===== src/rtl/mux_scan_ctrl.sv =====
`default_nettype none
// ============================================================================
//  Module   : mux_scan_ctrl
//  Brief    : Walks an 8:1 mux select through 0..7 and packs the samples
//             into one byte behind a start/done handshake.
//  Revision : 1.0
// ============================================================================
module mux_scan_ctrl #(
  parameter int SETTLE = 1
) (
  input  logic       clk,
  input  logic       rst_n,
  input  logic       start,
  input  logic       abort,
  input  logic       mux_out,
  output logic       s0,
  output logic       s1,
  output logic       s2,
  output logic       busy,
  output logic       done,
  output logic [7:0] data
);

  localparam logic [3:0] c_settle = 4'(SETTLE);

  typedef enum logic [0:0] {
    ST_IDLE = 1'b0,
    ST_WAIT = 1'b1
  } state_t;

  state_t     r_state;
  logic [2:0] r_idx;
  logic [3:0] r_cnt;
  logic [6:0] r_shadow;
  logic       r_busy;
  logic       r_done;
  logic [7:0] r_data;

  // The select lines come straight from the index register, so they can
  // only ever show the index currently being scanned.
  assign {s2, s1, s0} = r_idx;
  assign busy         = r_busy;
  assign done         = r_done;
  assign data         = r_data;

  always_ff @(posedge clk or negedge rst_n) begin
    if (!rst_n) begin
      r_state  <= ST_IDLE;
      r_idx    <= 3'd0;
      r_cnt    <= 4'd0;
      r_shadow <= 7'd0;
      r_busy   <= 1'b0;
      r_done   <= 1'b0;
      r_data   <= 8'h00;
    end else begin
      r_done <= 1'b0;
      case (r_state)
        ST_IDLE: begin
          if (start && !abort) begin
            r_state <= ST_WAIT;
            r_idx   <= 3'd0;
            r_cnt   <= c_settle;
            r_busy  <= 1'b1;
          end
        end
        ST_WAIT: begin
          if (abort) begin
            r_state  <= ST_IDLE;
            r_idx    <= 3'd0;
            r_cnt    <= 4'd0;
            r_shadow <= 7'd0;
            r_busy   <= 1'b0;
          end else if (r_cnt != 4'd0) begin
            r_cnt <= r_cnt - 4'd1;
          end else if (r_idx != 3'd7) begin
            // Shift in from the top: after seven samples bit k holds index k.
            r_shadow <= {mux_out, r_shadow[6:1]};
            r_idx    <= r_idx + 3'd1;
            r_cnt    <= c_settle;
          end else begin
            r_data  <= {mux_out, r_shadow};
            r_done  <= 1'b1;
            r_busy  <= 1'b0;
            r_idx   <= 3'd0;
            r_state <= ST_IDLE;
          end
        end
        default: r_state <= ST_IDLE;
      endcase
    end
  end

endmodule
`default_nettype wire


===== config.mk =====
export PLATFORM = ihp-sg13g2
export DESIGN_NAME = mux_scan_ctrl
export DESIGN_NICKNAME = d
export VERILOG_FILES = /design/src/rtl/mux_scan_ctrl.sv
export SDC_FILE = /design/constraint.sdc
export NUM_CORES = 1
export LEC_CHECK = 0
export ABC_AREA = 0
export BUFFER_PORTS_ARGS = -buffer_cell sg13g2_buf_4
export CORE_MARGIN = 25
export CORE_UTILIZATION = 50
export CTS_BUF_LIST = sg13g2_buf_2 sg13g2_buf_4 sg13g2_buf_8
export DETAILED_ROUTE_END_ITERATION = 8
export PLACE_DENSITY = 0.79
export SLEW_MARGIN = 20
export SYNTH_ARGS = -nofsm -noshare
export SYNTH_HDL_FRONTEND = slang
export SYNTH_SLANG_ARGS = --single-unit

===== constraint.sdc =====
create_clock -name clk -period 1.5 [get_ports clk]
set_input_delay 0.075 -clock clk [delete_from_list [all_inputs] [get_ports clk]]
set_output_delay 0.075 -clock clk [all_outputs]
set_load 0.01 [all_outputs]

==> results.yml, run 1 <==
global_route:
  grt_pass1_wl_um: 5180
  track_usage: 0.0375
  grt_max_degree: 9
  antenna_found_initial: 0
  grt-ovfl-total: 0
  grt_pass1_vias: 831
clock_network:
  ctsHoldBuffers: 0
  postCtsSetupBuffers: 0
  cts_made_buffers: 5
  cts_tree: "done"
  cts_resized: 0
  h-tree-depth: 2
  root_buffer: "buf_2"
  cts.sinks: 25
  path_clk_slew_ps: 70
  clock_latency_ps: 210
  cts_buffer_depth: 2
power_and_ir_drop:
  vdd_drop_max_uv: 6000
  p_int_w: 0.00117
  seq_power_share: 0.744
  p_per_area_nw_per_um2: 622
  p_comb_frac: 0.110
  finalPower_w: 0.00146
  swShare: 0.199
  clkPwrFrac: 0.146
  p_sw_w: 0.000290
  leakage_nw: 108
drt:
  via_per_inst: 6.20
  num_vias: 806
  drcViolationCount: 0
  drt_pass1_iterations: 4
  initialDrtViolationCount: 71
  wl_metal3_um: 1450
  routedWlPerCell_um: 25.3
  wirelength_um: 3290
  wl_metal4_um: 94
  antenna_left: 0
  wl_metal2_um: 1750
sta:
  finalClockSkew_ps: 9.79
  min_period_ps: 1260
  drv_fanout: 0
  fin_tns_setup_ps: 0
  period_share: 0.837
  finalMaxSlewViolations: 0
  finalSetupViolations: 0
  rsz0062_at_grt: "no"
  max-slew-margin-rel: 0.896
  worst_slew_pin_slew_ps: 260
  fmax_mhz: 796
  hold_viol: 0
worst_setup_path:
  crit_type: "reg -> reg"
  critPathArrivalTime_ps: 1340
  required_ps: 1580
  worstPathMaxFanout: 7
  start_kind: "register"
  r2r_cells: 5
  crit_path_end_kind: "register"
synth:
  synthSimpleGateAreaFrac: 0.144
  synthMuxAreaShare: 0.0711
  syn_nets: 106
  synth-seq-area-share: 0.600
  synth-compound-area-share: 0.125
  synthFlopType: "dfrbpq_1"
  yosysWarnings: 1
  synthXorXnorAreaFrac: 0.0213
  syn-instance-count: 101
  synth_seq_cells: 25
  synth_comb_area_leader: "simple AND/OR/NAND/NOR gates"
  netlist_area_um2: 2040
  synth.distinct_cells: 23
  synth.avg_cell_area_um2: 20.2
floorplanning:
  start_util: 0.533
  dieArea_um2: 13000
  core_um2: 3830
  io_pins: 18
  die_h_um: 114
  nWellTaps: 0
  die_w_um: 114
  row_count: 16
placement:
  dpl_cell_area_um2: 2280
  gp_congestion: 0.507
  port-buffer-count: 17
  placed_cells: 122
  hpwl_um: 2580
layout:
  multi_input_area_um2: 738
  fillers: 185
  final_cells: 130
  layout.nets: 134
  num_antenna_cells: 0
  final_util: 0.612
  area_delta_synth_final_pct: 14.8
  ff_latch_area_um2: 1220
  finish.instance_area_um2: 2340
  final_layout_size_suffix_gt1_frac: 0.208
status:
  outcome: "finished clean"
job:
  maxCapViolations: 0
worst_hold_path:
  hold_path_class: "in -> async"
per-layer routing:
| layer | part of all wire | GRT usage | vias to the layer above |
|---|---|---|---|
| Metal1 | - | - | 430 |
| Metal2 | 0.53 | 0.0975 | 351 |
| Metal3 | 0.44 | 0.0571 | 25 |
| Metal4 | 0.029 | 0 | 0 |
| Metal5 | 0 | 0 | - |
final timing paths:
kind | from | to | slack, ps
worst max-delay path | r_idx[0] | data[7] | 240
worst min-delay path | rst_n | r_cnt[3] | 70
worst max register to register | r_idx[0] | data[7] | 240
worst min register to register | r_cnt[3] | r_cnt[3] | 320
max in group asynchronous | rst_n | data[3] | 1150
min in group clk | mux_out | r_shadow[6] | 80
cells in the final DEF, fill, tap and decap left out, types with 2 or more instances in the layout:
master / synthesis / final
buf_4: 0 / 17
a22oi_1: 7 / 7
nand3_1: 4 / 4
o21ai_1: 13 / 13
a21oi_1: 4 / 4
inv_1: 4 / 7
nand2b_2: 2 / 2
nor2_1: 5 / 5
xor2_1: 2 / 2
nand2_1: 13 / 13
a21o_1: 2 / 2
buf_1: 0 / 7
mux2_1: 8 / 8
dfrbpq_1: 25 / 25
buf_2: 1 / 5
power groups by stage:
stage | logic [W] | registers (W) | clock network, W
2_1_floorplan | 0.000112 | 0.00109 | 0
3_3_place_gp | 0.000155 | 0.00110 | 0
3_5_place_dp | 0.000160 | 0.00110 | 0
4_1_cts | 0.000162 | 0.00108 | 0.000216
5_1_grt | 0.000179 | 0.00109 | 0.000241
6_report | 0.000160 | 0.00108 | 0.000212
metrics by stage:
stage | worst slack (ps) | hold slack (ps)
6_report | 244 | 74.8
5_1_grt | 140 | 52.2
4_1_cts | 218 | 67.3
2_1_floorplan | 436 | 172
3_3_place_gp | 340 | 276
3_5_place_dp | 256 | 290
cells by family after synthesis:
kind of cell,Yosys count
and+or+nand+nor,32
buffers and inverters,7
DFF,25
xor gates and xnor gates,3
muxes,8
AOI/OAI and AO/OA,26
state kept, by name (all words and copies together) (netlist names):
name	count
r_cnt	4
r_shadow	7
data	8
done	1
busy	1
r_idx	3
r_state	1
synth_stat cells (2+ instances only):
cell / instances / area (µm²)
xor2_1: 2 / 29.0
a21o_1: 2 / 25.4
nand3_1: 4 / 36.3
mux2_1: 8 / 145
nand2b_2: 2 / 29.0
inv_1: 4 / 21.8
nand2_1: 13 / 94.3
a21oi_1: 4 / 36.3
buf_8: 2 / 47.2
dfrbpq_1: 25 / 1220
o21ai_1: 13 / 118
a22oi_1: 7 / 75.9
nor2_1: 5 / 36.3
worst max-delay path, cell delays in order, from the launching register on:
cell	delay, ps
dfrbpq_1	250
nand3_1	170
nand2b_2	180
nor2_2	180
buf_1	170
mux2_1	190
layout make-up:
type | instances | area share
timing repair buffer | 24 | 0.127
multi-input combinational | 69 | 0.315
inverter | 4 | 0.00929
sequential | 25 | 0.522
clock inverter | 3 | 0.00697
clock buffer | 5 | 0.0193
Note: power is estimated with default switching activity, not from simulation.
==> run 2: changes to the inputs <==
--- a/config.mk
+++ b/config.mk
@@ -11,7 +11,7 @@
 export CORE_UTILIZATION = 50
 export CTS_BUF_LIST = sg13g2_buf_2 sg13g2_buf_4 sg13g2_buf_8
 export DETAILED_ROUTE_END_ITERATION = 8
-export PLACE_DENSITY = 0.79
+export PLACE_DENSITY = 0.82
 export SLEW_MARGIN = 20
 export SYNTH_ARGS = -nofsm -noshare
 export SYNTH_HDL_FRONTEND = slang
==> constraint.sdc (replaced) <==
create_clock -name clk -period 1.1 [get_ports clk]
set_input_delay 0.055 -clock clk [delete_from_list [all_inputs] [get_ports clk]]
set_output_delay 0.055 -clock clk [all_outputs]
set_load 0.01 [all_outputs]
==> run 2 against run 1 <==
Net effect:
- count of clock-buffer cells in the layout unchanged
- sequential power increased by 36%
- global-route usage is essentially flat
- critical path depth unchanged
- non-clock buffer count grew 7
- sequential share of layout area fell by 1.7 points
- cell area grew 3.4%
==> results.yml, run 2 (synthesized netlist as in run 1, its figures left out) <==
global_route:
  antenna_found_initial: 0
  track_usage: 0.0376
  grt_pass1_wl_um: 5170
  grt_max_degree: 9
  grt-ovfl-total: 0
  grt_pass1_vias: 838
layout:
  largest_register_ffs: 8
  fillers: 187
  layout.nets: 141
  final_cell_mix: "25 x dfrbpq_1, 17 x buf_4, 13 x nand2_1, 13 x o21ai_1, 10 x buf_1"
  num_antenna_cells: 0
  area_delta_synth_final_pct: 18.8
  mostFrequentLayoutCell: "dfrbpq_1"
  ff_latch_area_um2: 1220
  multi_input_area_um2: 738
  final_layout_size_suffix_gt1_frac: 0.219
clock_network:
  cts_tree: "done"
  clock_latency_ps: 200
  h-tree-depth: 2
  cts_made_buffers: 5
  cts_buffer_depth: 2
  cts.sinks: 25
  root_buffer: "buf_2"
  path_clk_slew_ps: 70
floorplanning:
  nWellTaps: 0
  core_um2: 3830
  dieArea_um2: 13000
  start_util: 0.533
  die_h_um: 114
  io_pins: 18
  die_w_um: 114
  row_count: 16
sta:
  setup_slack_ps: 94.7
  worst_slew_pin_slew_ps: 260
  min_period_ps: 1010
  finalMaxSlewViolations: 0
  finalClockSkew_ps: 1.81
  max-slew-margin-rel: 0.896
  fin_tns_setup_ps: 0
  rsz0062_at_grt: "no"
  hold_viol: 0
  fmax_mhz: 995
  drv_fanout: 0
  finalSetupViolations: 0
  period_share: 0.914
drt:
  wl_metal3_um: 1320
  wirelength_um: 3230
  via_per_inst: 6.03
  wl_metal4_um: 82
  highest_layer: "Metal4"
  wl_metal2_um: 1830
  num_vias: 826
  drt_pass1_iterations: 4
  initialDrtViolationCount: 86
  antenna_left: 0
  routedWlPerCell_um: 23.6
  drcViolationCount: 0
worst_setup_path:
  start_kind: "register"
  crit_type: "reg -> reg"
  worstPathMaxFanout: 4
  critPathArrivalTime_ps: 1080
  crit_path_end_kind: "register"
  required_ps: 1180
status:
  outcome: "finished clean"
power_and_ir_drop:
  leakage_nw: 103
  p_per_area_nw_per_um2: 820
  vdd_drop_max_uv: 6680
placement:
  place_ws_ps: 50.4
  gp_congestion: 0.505
  port-buffer-count: 17
  hpwl_um: 2620
job:
  maxCapViolations: 0
worst_hold_path:
  hold_path_class: "in -> async"
==> run 2: cell count changes in the layout (fill, tap and decap cells not counted), sizes merged <==
| cell | previous run | this run |
|---|---|---|
| buf | 29 | 35 |
| dlygate4sd3 | 0 | 1 |
==> run 2: stage by stage <==
stage                     instances  cell area, µm²  total power [W]   util  hold WS (ps)
final                           137            2420          0.00199  0.633          46.0
after global routing            137            2420          0.00207  0.633          20.1
after CTS                       135            2410          0.00200  0.628          40.1
after detailed placement        126            2330          0.00173  0.607           212
after global placement          126            2330          0.00171  0.607           204
after floorplan                 101            2040          0.00164      -           152
==> run 2: worst paths after layout <==
| kind | startpoint | to | slack (ps) | cells past startpoint |
|---|---|---|---|---|
| max | r_cnt[3] | r_idx[2] | 90 | 5 |
| min | rst_n | r_idx[0] | 50 | 1 |
| max reg2reg | r_cnt[3] | r_idx[2] | 90 | 5 |
| min reg2reg | busy | busy | 320 | 2 |
| max in group asynchronous | rst_n | r_shadow[2] | 780 | 2 |
| min in group clk | mux_out | data[7] | 50 | 2 |
==> run 2: repair_timing <==
action / in CTS / in global routing
endpoints found under the setup margin: 0 / 15
gates resized for setup: 0 / 1
hold buffers: 1 / 0
setup buffers: 0 / 2
hold endpoints to repair: 1 / 0
==> run 2: worst max-delay path, stage by stage (launching register included) <==
cell      delay, ps
dfrbpq_1        220
nor4_2          210
buf_2           150
nand3_1         110
xor2_1          120
o21ai_1          80
==> run 2: cell type report <==
cell class / instances / area share
inverters: 4 / 0.00898
repair buffers: 31 / 0.156
multi-input cells: 69 / 0.305
clock buffers: 5 / 0.0187
clock inverters: 3 / 0.00674
flip-flops and latches: 25 / 0.505
==> run 2: routing by layer <==
metal / up-vias / GRT usage
Metal3: 21 / 0.0551
Metal1: 450 / -
Metal2: 355 / 0.100
Metal4: 0 / 0
Metal5: - / 0
==> run 2: power breakdown <==
group          switching [W]  internal (W)
logic               0.000133      0.000110
registers          0.0000769       0.00139
clock network       0.000174     0.0000992
==> run 3: changes to the inputs <==
--- a/config.mk
+++ b/config.mk
@@ -7,11 +7,13 @@
 export LEC_CHECK = 0
 export ABC_AREA = 0
 export BUFFER_PORTS_ARGS = -buffer_cell sg13g2_buf_4
+export CELL_PAD_IN_SITES_DETAIL_PLACEMENT = 0
+export CELL_PAD_IN_SITES_GLOBAL_PLACEMENT = 1
 export CORE_MARGIN = 25
-export CORE_UTILIZATION = 50
+export CORE_UTILIZATION = 42
 export CTS_BUF_LIST = sg13g2_buf_2 sg13g2_buf_4 sg13g2_buf_8
 export DETAILED_ROUTE_END_ITERATION = 8
-export PLACE_DENSITY = 0.82
+export PLACE_DENSITY = 0.84
 export SLEW_MARGIN = 20
 export SYNTH_ARGS = -nofsm -noshare
 export SYNTH_HDL_FRONTEND = slang
==> run 3 against run 2 <==
Net effect:
- flip-flop and latch count is the same
- critical path depth unchanged
- routed wire length is 0.65% higher
- cell area increased by 0.52%
- via count shrank 2.8%
- combinational power fell by 2%
- first-iteration DRC count fell by 23%
- largest power group unchanged
- power rose by 0.48%
- die area increased by 10%
- worst setup slack got worse by 12 ps
- global-route usage shrank 0.31 points
==> results.yml, run 3 (synthesized netlist as in run 1, its figures left out) <==
status:
  outcome: "finished clean"
floorplanning:
  core_um2: 4700
  io_pins: 18
  dieArea_um2: 14300
  die_h_um: 120
  row_count: 18
  start_util: 0.434
  die_w_um: 120
  nWellTaps: 0
power_and_ir_drop:
  p_per_area_nw_per_um2: 819
  finalPower_w: 0.00200
  leakage_nw: 156
  vdd_drop_max_uv: 4110
worst_setup_path:
  crit_family: "simple AND/OR/NAND/NOR gates"
  crit_path_end_kind: "register"
  cp_slowest_stage_delay_ps: 220
  cp_cell_sequence: "nor4_2 -> buf_2 -> nand3_1 -> xor2_1 -> o21ai_1"
  worstPathMaxFanout: 4
  critPathArrivalTime_ps: 1110
  start_kind: "register"
  crit_type: "reg -> reg"
  cp.buffers_inverters: 1
  crit_slowest_cell: "dfrbpq_1"
  required_ps: 1190
drt:
  wl_metal4_um: 4
  initialDrtViolationCount: 66
  routedWlPerCell_um: 23.4
  wl_metal3_um: 1390
  antenna_left: 0
  via_per_inst: 5.78
  drcViolationCount: 0
  num_vias: 803
  wl_metal2_um: 1860
  drt_pass1_iterations: 4
  wirelength_um: 3250
  highest_layer: "Metal4"
sta:
  min_period_ps: 1020
  max-slew-margin-rel: 0.898
  finalSetupViolations: 0
  hold_viol: 0
  finalClockSkew_ps: 8.81
  finalMaxSlewViolations: 0
  worst_slew_pin_slew_ps: 256
  drv_fanout: 0
  fmax_mhz: 983
  period_share: 0.924
layout:
  final_layout_size_suffix_gt1_frac: 0.209
  final_cell_mix: "25 x dfrbpq_1, 17 x buf_4, 13 x nand2_1, 13 x o21ai_1, 13 x buf_1"
  layout.nets: 143
  final_cells: 139
  largest_register_ffs: 8
  mostFrequentLayoutCell: "dfrbpq_1"
  fillers: 261
  num_antenna_cells: 0
  area_delta_synth_final_pct: 19.4
clock_network:
  clock_latency_ps: 210
  cts_tree: "done"
  cts.sinks: 25
  cts_made_buffers: 5
  root_buffer: "buf_2"
  h-tree-depth: 2
  cts_buffer_depth: 2
  path_clk_slew_ps: 80
global_route:
  grt-ovfl-total: 0
  grt_pass1_wl_um: 5260
  track_usage: 0.0345
  grt_max_degree: 9
  grt_pass1_vias: 848
  antenna_found_initial: 0
placement:
  gp_congestion: 0.477
  placed_cells: 129
  hpwl_um: 2550
  port-buffer-count: 17
worst_hold_path:
  hold_path_class: "in -> reg"
job:
  maxCapViolations: 0
-- run 3: layout make-up --
class	instances	area, µm²	share of cell area
multi-input combinational	69	738	0.303
inverter	4	21.8	0.00894
sequential	25	1220	0.503
timing repair buffer	33	390	0.160
clock buffer	5	45.4	0.0186
clock inverter	3	16.3	0.00670
-- run 3: through the flow --
step	setup TNS [ps]	util	area [µm²]	hold slack, ps	setup slack (ps)
final	0	0.518	2440	38.6	83.2
after global routing	-0.143	0.518	2440	11.0	-0.143
after CTS	0	0.516	2430	30.2	49.6
after detailed placement	0	0.500	2350	202	73.5
after global placement	0	0.500	2350	202	85.9
after floorplan	0	-	2040	152	36.5
-- run 3: path summary, 6_finish.rpt --
check	start	endpoint	slack, ps	cells after the start
max reg2reg	r_cnt[3]	r_idx[2]	80	5
min	mux_out	data[7]	40	2
min reg2reg	r_shadow[0]	r_shadow[0]	310	2
min in group asynchronous	rst_n	r_cnt[3]	50	1
max	r_cnt[3]	r_idx[2]	80	5
max in group asynchronous	rst_n	data[1]	790	2
-- run 3: per-layer routing --
layer | track usage | vias to the layer above
Metal1 | - | 450
Metal2 | 0.0899 | 349
Metal3 | 0.0524 | 4
Metal4 | 0 | 0
Metal5 | 0 | -
-- run 3: repair_timing --
| action | 4_1_cts | 5_1_grt |
|---|---|---|
| setup buffers | 0 | 1 |
| setup endpoints to repair | 0 | 13 |
| hold buffers | 1 | 0 |
| gates resized for setup | 0 | 1 |
| endpoints found under the hold margin | 2 | 0 |
-- run 3: report_power, final --
group          switching, W  internal, W
clock              0.000192    0.0000996
combinational      0.000129     0.000109
sequential        0.0000746      0.00139
total              0.000396      0.00160
